<file path="src/rtl/uart_tx_fifo_reader.sv">
// UART transmitter that pulls words from an async FIFO read port and serialises
// them as start / LSB-first data / optional parity / stop frames, back-to-back when data is waiting.
`timescale 1ns/1ps

module uart_tx_fifo_reader #(
  parameter int unsigned DATA_WIDTH = 8
) (
  input  logic                  CLK,
  input  logic                  RST,
  input  logic                  FIFO_EMPTY,
  input  logic [DATA_WIDTH-1:0] FIFO_RD_DATA,
  output logic                  FIFO_RD_INC,
  input  logic                  PAR_EN,
  input  logic                  PAR_TYP,
  output logic                  TX_OUT,
  output logic                  BUSY
);

  localparam int unsigned CNT_W = (DATA_WIDTH > 1) ? $clog2(DATA_WIDTH) : 1;

  typedef enum logic [2:0] {
    IDLE   = 3'd0,
    START  = 3'd1,
    DATA   = 3'd2,
    PARITY = 3'd3,
    STOP   = 3'd4
  } state_t;

  state_t                state;
  logic [DATA_WIDTH-1:0] shift_q;
  logic [CNT_W-1:0]      bit_cnt;
  logic                  par_en_q;
  logic                  par_bit_q;
  logic                  pop;

  // Pop only from IDLE or the final stop cycle, so at most one word per frame;
  // gated by reset so the strobe is low while the block is held in reset.
  assign pop         = RST && ((state == IDLE) || (state == STOP)) && !FIFO_EMPTY;
  assign FIFO_RD_INC = pop;

  always_ff @(posedge CLK or negedge RST) begin
    if (!RST) begin
      state     <= IDLE;
      shift_q   <= '0;
      bit_cnt   <= '0;
      par_en_q  <= 1'b0;
      par_bit_q <= 1'b0;
      TX_OUT    <= 1'b1;
      BUSY      <= 1'b0;
    end else if (pop) begin
      // Capture word and line config once; they stay frozen for the frame
      shift_q   <= FIFO_RD_DATA;
      par_en_q  <= PAR_EN;
      par_bit_q <= (^FIFO_RD_DATA) ^ PAR_TYP;
      bit_cnt   <= '0;
      TX_OUT    <= 1'b0;
      BUSY      <= 1'b1;
      state     <= START;
    end else begin
      case (state)
        IDLE: begin
          TX_OUT <= 1'b1;
          BUSY   <= 1'b0;
        end
        START: begin
          TX_OUT  <= shift_q[0];
          shift_q <= shift_q >> 1;
          bit_cnt <= '0;
          state   <= DATA;
        end
        DATA: begin
          if (bit_cnt == CNT_W'(DATA_WIDTH - 1)) begin
            if (par_en_q) begin
              TX_OUT <= par_bit_q;
              state  <= PARITY;
            end else begin
              TX_OUT <= 1'b1;
              state  <= STOP;
            end
          end else begin
            TX_OUT  <= shift_q[0];
            shift_q <= shift_q >> 1;
            bit_cnt <= bit_cnt + CNT_W'(1);
          end
        end
        PARITY: begin
          TX_OUT <= 1'b1;
          state  <= STOP;
        end
        STOP: begin
          TX_OUT <= 1'b1;
          BUSY   <= 1'b0;
          state  <= IDLE;
        end
        default: begin
          TX_OUT <= 1'b1;
          BUSY   <= 1'b0;
          state  <= IDLE;
        end
      endcase
    end
  end

endmodule

</file>
<file path="config.mk">
export PLATFORM = asap7
export DESIGN_NAME = uart_tx_fifo_reader
export DESIGN_NICKNAME = d
export VERILOG_FILES = /design/src/rtl/uart_tx_fifo_reader.sv
export SDC_FILE = /design/constraint.sdc
export NUM_CORES = 1
export LEC_CHECK = 0
export CAP_MARGIN = 20
export CORE_UTILIZATION = 50
export CORNER = BC
export DETAILED_ROUTE_END_ITERATION = 8
export DONT_BUFFER_PORTS = 1
export GPL_TIMING_DRIVEN = 0
export HOLD_SLACK_MARGIN = 2.0
export MAX_ROUTING_LAYER = M5
export PLACE_DENSITY = 0.68
export RECOVER_POWER = 50
export SLEW_MARGIN = 20
export SYNTH_ARGS = -nofsm -noshare
export SYNTH_HDL_FRONTEND = slang
export SYNTH_SLANG_ARGS = --single-unit
</file>
<file path="constraint.sdc">
# times in ps, capacitances in fF
create_clock -name CLK -period 430 [get_ports CLK]
set_input_delay 107.5 -clock CLK [delete_from_list [all_inputs] [get_ports CLK]]
set_output_delay 107.5 -clock CLK [all_outputs]
set_load 2 [all_outputs]
</file>
==> results.cfg, run 1 <==
[worst_setup_path]
worstPathCellList = INVx1, OR4x1, BUFx6f, INVx4, BUFx3
path_delay_family = buffers and inverters
endpoint_kind = primary output
crit_fanout = 19
r2r_cells = 7
cpPeakStageDelay_ps = 28
worst-path-buf-inv = 4
start_kind = input pin
critical_path_depth = 5
cp.arrival_ps = 199
crit_type = input pin to primary output
required_ps = 323
cp_slowest_cell = OR4x1

[job]
maxCapViolations = 0

[synth]
netlist_area_um2 = 15.48
seq_area_frac_synth = 0.4407
syn_area_per_cell_um2 = 0.1461
synth-compound-area-share = 0.2072
synthSimpleGateAreaFrac = 0.1827
syn_inst = 106
synth_adder_area_share = 0
yosys_warnings = 1
synth-seq-cells = 18
synth_comb_area_leader = compound AO/OA/AOI/OAI gates
yosys.cell_types.count = 28
synthXorXnorAreaFrac = 0.09322

[cells_and_area]
syn2layout_area_growth_pct = 13.65
final_util = 0.5917
layout_common_cells = DFFASRHQNx1, TIEHIx1, AO21x1, OA21x2, INVx1
n_fill_cell = 161
fin_cells = 166
drive_gt1_frac = 0.3016
antennaDiodeCount = 0
nets = 141

[global_routing]
grt_pass1_vias = 971
grt.overflow.total = 0
track_usage = 0.07617
grt_pass1_wl_um = 434
grt_max_degree = 20

[place]
globalplace.congestion = 0.5102
io_buffers = 0
hpwl_um = 185.4
placed_cells = 163

[timing]
grt_setup_unrepaired = false
fin_crit_ps = 306.9
fin_setup_tns_ps = 0
drv_slew = 0
max_freq_mhz = 3258
relSlewSlack = 0.8374
hold_violations = 0
period_share = 0.7138
setup_violations = 0
holdWs_ps = 46.75
skew_ps = 2.221
max_slew.worst_pin.slew_ps = 52.04

[min_path]
hp-class = flop to flop
min_path_cells = 1

[detailed_routing]
wl_um = 254
routed_via_density = 5.892
wl_m3_um = 114
ant_nets = 0
routed-wl-m4_um = 27
drt_iter0_markers = 18
m2_length_um = 99
drt_pre_antenna_iters = 2
num_vias = 978
drc = 0
detail_route.wl_per_cell_um = 1.530

[clocking]
insertion_delay_ps = 32
root_buffer = BUFx2
cts.path.max_buffers = 2
clock_sinks = 18
postCtsSetupBuffers = 0
cts_hold_buf = 0
cts_resized = 0
cts_buffers = 3
cts_tree = built
cts_max_level = 1
path_clk_slew_ps = 21

[power_and_ir_drop]
ir_drop_mv = 9.387
total_power_uw = 358.3
power.leakage_nw = 8.632
power-per-cell-area_mw_per_mm2 = 20360

[floorplanning]
dieArea_um2 = 57.21
initial_core_util = 0.5206
rows = 20
fp.dieW_um = 7.564
core_um2 = 29.74
pin_count = 16
die_height_um = 7.564

[status]
status = finished clean
## power by group
| group | internal, mW | total [mW] | switching [mW] |
|---|---|---|---|
| sequential | 0.105 | 0.130 | 0.0250 |
| combinational | 0.108 | 0.201 | 0.0931 |
| clock | 0.00956 | 0.0279 | 0.0183 |
| total | 0.222 | 0.358 | 0.136 |
## sequential cells by signal, summed over array words and instances, names as in the netlist
name	flops
shift_q	8
bit_cnt	3
state	3
BUSY	1
TX_OUT	1
par_bit_q	1
par_en_q	1
## worst register-to-register path: stages (launching register included)
cell         delay [ps]
DFFASRHQNx1          64
INVx3                13
OR4x1                27
BUFx6f               17
AO31x2               25
BUFx6f               22
NAND2x1              10
OA21x2               17
## metal layers
| layer | up-vias | GRT usage | share of wire |
|---|---|---|---|
| M7 | - | - | 0 |
| M6 | 0 | - | 0 |
| M5 | 0 | 0.02693 | 0.047 |
| M4 | 14 | 0.01853 | 0.11 |
| M3 | 54 | 0.1091 | 0.45 |
| M2 | 536 | 0.1343 | 0.39 |
| M1 | 374 | - | - |
## cells in the mapped netlist (all sizes together)
cell type   n  area, µm²
DFFASRHQN  18      6.823
INV        13     0.6707
AO21       11     0.9623
OA21       11      1.123
NAND2       8     0.6998
XNOR2       7      1.123
NOR2        6     0.5249
OR3         5     0.4374
BUF         4     0.4666
AND2        3     0.2624
AND3        3     0.2624
AO22        2     0.2770
OR2         2     0.1750
OR4         2     0.2041
XOR2        2     0.3208
AND4        1     0.1021
AO31        1     0.2333
AO32        1     0.1166
AOI21       1     0.1166
AOI22       1     0.1458
NOR3        1     0.1604
OA211       1     0.1166
OAI21       1     0.1166
TIEHI       1    0.04374
## cell families after synthesis
family | after synthesis
AND/OR/NAND/NOR | 31
AO/OA/AOI/OAI | 30
flip-flops | 18
buffers and inverters | 17
XOR/XNOR | 9
other | 1
## per-stage QoR
step / worst slack (ps) / area, µm²
after global routing: 119.2 / 17.60
after floorplan: 136.8 / 16.23
after CTS: 124.8 / 17.61
after detailed placement: 124.9 / 17.39
final: 123.1 / 17.60
after global placement: 127.5 / 17.39
## worst paths after layout
path / from / to / slack, ps
max: RST / FIFO_RD_INC / 123
max reg2reg: state[0] / shift_q[6] / 223
min: bit_cnt[2] / bit_cnt[2] / 47
max in group asynchronous: RST / TX_OUT / 358
min reg2reg: bit_cnt[2] / bit_cnt[2] / 47
min in group asynchronous: RST / TX_OUT / 51
## area by class of cell
cell class	instances	area, µm²	share of cell area
clock buffer	3	0.2187	0.01243
sequential	18	6.823	0.3877
inverter	13	0.6707	0.03811
multi-input combinational	70	7.480	0.4250
buffer	4	0.4520	0.02568
tap	40	1.166	0.06628
tie	18	0.7873	0.04474
(Power assumes the default switching activity.)
==> run 2, diff against run 1 <==
--- a/config.mk
+++ b/config.mk
@@ -13,7 +13,7 @@
 export GPL_TIMING_DRIVEN = 0
 export HOLD_SLACK_MARGIN = 2.0
 export MAX_ROUTING_LAYER = M5
-export PLACE_DENSITY = 0.68
+export PLACE_DENSITY = 0.7
 export RECOVER_POWER = 50
 export SLEW_MARGIN = 20
 export SYNTH_ARGS = -nofsm -noshare
==> constraint.sdc (replaced) <==
# times in ps, capacitances in fF
create_clock -name CLK -period 260 [get_ports CLK]
set_input_delay 65 -clock CLK [delete_from_list [all_inputs] [get_ports CLK]]
set_output_delay 65 -clock CLK [all_outputs]
set_load 2 [all_outputs]
==> run 2 against run 1 <==
Utilization is 1.3 points higher. Critical path depth stayed put. Non-clock buffer count is 2 higher. Wire length is 2.4% lower. Design area is 2.2% higher. Global-route usage is 0.43 points lower. Highest routed layer unchanged. First-iteration DRC count is 44% higher. Largest cell class unchanged. Clock skew is 0.35 ps higher.
==> results.cfg, run 2 (synthesis results as in run 1) <==
[place]
hpwl_um = 183.4
io_buffers = 0
globalplace.congestion = 0.5271
place_area_um2 = 17.39
placed_cells = 163

[clocking]
cts_max_level = 1
cts_hold_buf = 0
root_buffer = BUFx2
path_clk_slew_ps = 23
clock_sinks = 18
insertion_delay_ps = 33
cts_buffers = 3
cts.path.max_buffers = 2
cts_tree = built

[timing]
setup_violations = 0
grt_setup_unrepaired = false
skew_ps = 2.569
period_share = 0.9671
max_freq_mhz = 3977
fin_setup_tns_ps = 0
fin_crit_ps = 251.4
drv_slew = 0
relSlewSlack = 0.8721
hold_violations = 0
max_slew.worst_pin.slew_ps = 40.93

[floorplanning]
initial_core_util = 0.5206
rows = 20
dieArea_um2 = 57.21
die_height_um = 7.564
core_um2 = 29.74
fp.dieW_um = 7.564
pin_count = 16

[cells_and_area]
antennaDiodeCount = 0
nets = 143
drive_gt1_frac = 0.3178
regMostFlops = shift_q
largest_register_ffs = 8
finalInstanceArea_um2 = 17.98
reg_top3 = shift_q x8, bit_cnt x3, state x3
fin_cells = 169
syn2layout_area_growth_pct = 16.10
layout_common_cells = DFFASRHQNx1, TIEHIx1, AO21x1, OA21x2, INVx1

[global_routing]
track_usage = 0.07192
grt_pass1_vias = 943
grt_max_degree = 20
grt.overflow.total = 0
grt_pass1_wl_um = 414

[detailed_routing]
num_vias = 989
routed_via_density = 5.852
drt_iter0_markers = 26
ant_nets = 0
wl_um = 248
detail_route.wl_per_cell_um = 1.467
drc = 0
drt_pre_antenna_iters = 3

[worst_setup_path]
crit_fanout = 10
start_kind = flop
worst-path-buf-inv = 4
r2r_slack_ps = 55
worstPathCellList = INVx3, OR4x1, BUFx6f, INVx4, BUFx4f
cpPeakStageDelay_ps = 56
path_delay_family = buffers and inverters
cp_slowest_cell = DFFASRHQNx1
endpoint_kind = primary output
cp.arrival_ps = 186
required_ps = 195
crit_type = flop to primary output

[power_and_ir_drop]
power-per-cell-area_mw_per_mm2 = 34340
ir_drop_mv = 15.45
total_power_uw = 617.3
power.leakage_nw = 8.995

[status]
status = finished clean

[min_path]
hp-class = input pin to asynchronous set/reset pin

[job]
maxCapViolations = 0
==> run 2: routing by layer <==
metal / global-route usage / wire length [µm] / vias to the layer above
M1: - / - / 379
M2: 0.1203 / 101 / 554
M6: - / 0 / 0
M7: - / 0 / -
M3: 0.1059 / 114 / 47
M4: 0.02780 / 23 / 9
M5: 0.01820 / 9 / 0
==> run 2: cell type report <==
class                      count  area (µm²)
tap                           40       1.166
clock buffer                   4      0.3937
sequential                    18       6.823
multi-input combinational     70       7.480
fill                         161       11.77
timing repair buffer           2      0.1750
inverter                      13      0.6707
tie                           18      0.7873
buffer                         4      0.4811
==> run 2: worst reg2reg max path, stage by stage (launching register included) <==
cell	delay [ps]
DFFASRHQNx1	58
INVx1	17
OR3x1	37
AO31x2	32
BUFx6f	21
NAND2x1	12
OA21x2	17
==> run 2: path summary, 6_finish.rpt <==
| kind | startpoint | endpoint | cells past startpoint |
|---|---|---|---|
| setup / recovery | state[1] | FIFO_RD_INC | 5 |
| hold / removal | RST | TX_OUT | 0 |
| setup reg to reg | state[2] | shift_q[6] | 6 |
| hold reg to reg | bit_cnt[2] | bit_cnt[2] | 1 |
| max in group asynchronous | RST | TX_OUT | 0 |
| min in group CLK | FIFO_RD_DATA[7] | shift_q[7] | 1 |
==> run 2: stage by stage <==
stage / utilization / setup WS (ps) / hold slack, ps
6_report: 0.6044 / 8.562 / 7.691
3_5_place_dp: 0.5848 / 40.42 / 44.00
5_1_grt: 0.6044 / 1.418 / 6.297
2_1_floorplan: - / 51.84 / 39.21
4_1_cts: 0.5980 / 3.726 / 7.066
3_3_place_gp: 0.5848 / 42.07 / 43.83
==> run 2: timing repair <==
action	in CTS	in global routing
setup buffers	0	2
endpoints found under the setup margin	0	1
hold endpoints to repair	0	0
resized for setup	0	1
==> run 2: report_power, final <==
part / leakage (nW) / switching (mW) / internal (mW) / total (mW)
sequential: 2.09 / 0.0388 / 0.173 / 0.212
clock: 0.283 / 0.0327 / 0.0329 / 0.0657
combinational: 6.63 / 0.156 / 0.184 / 0.340
total: 9.00 / 0.228 / 0.389 / 0.617
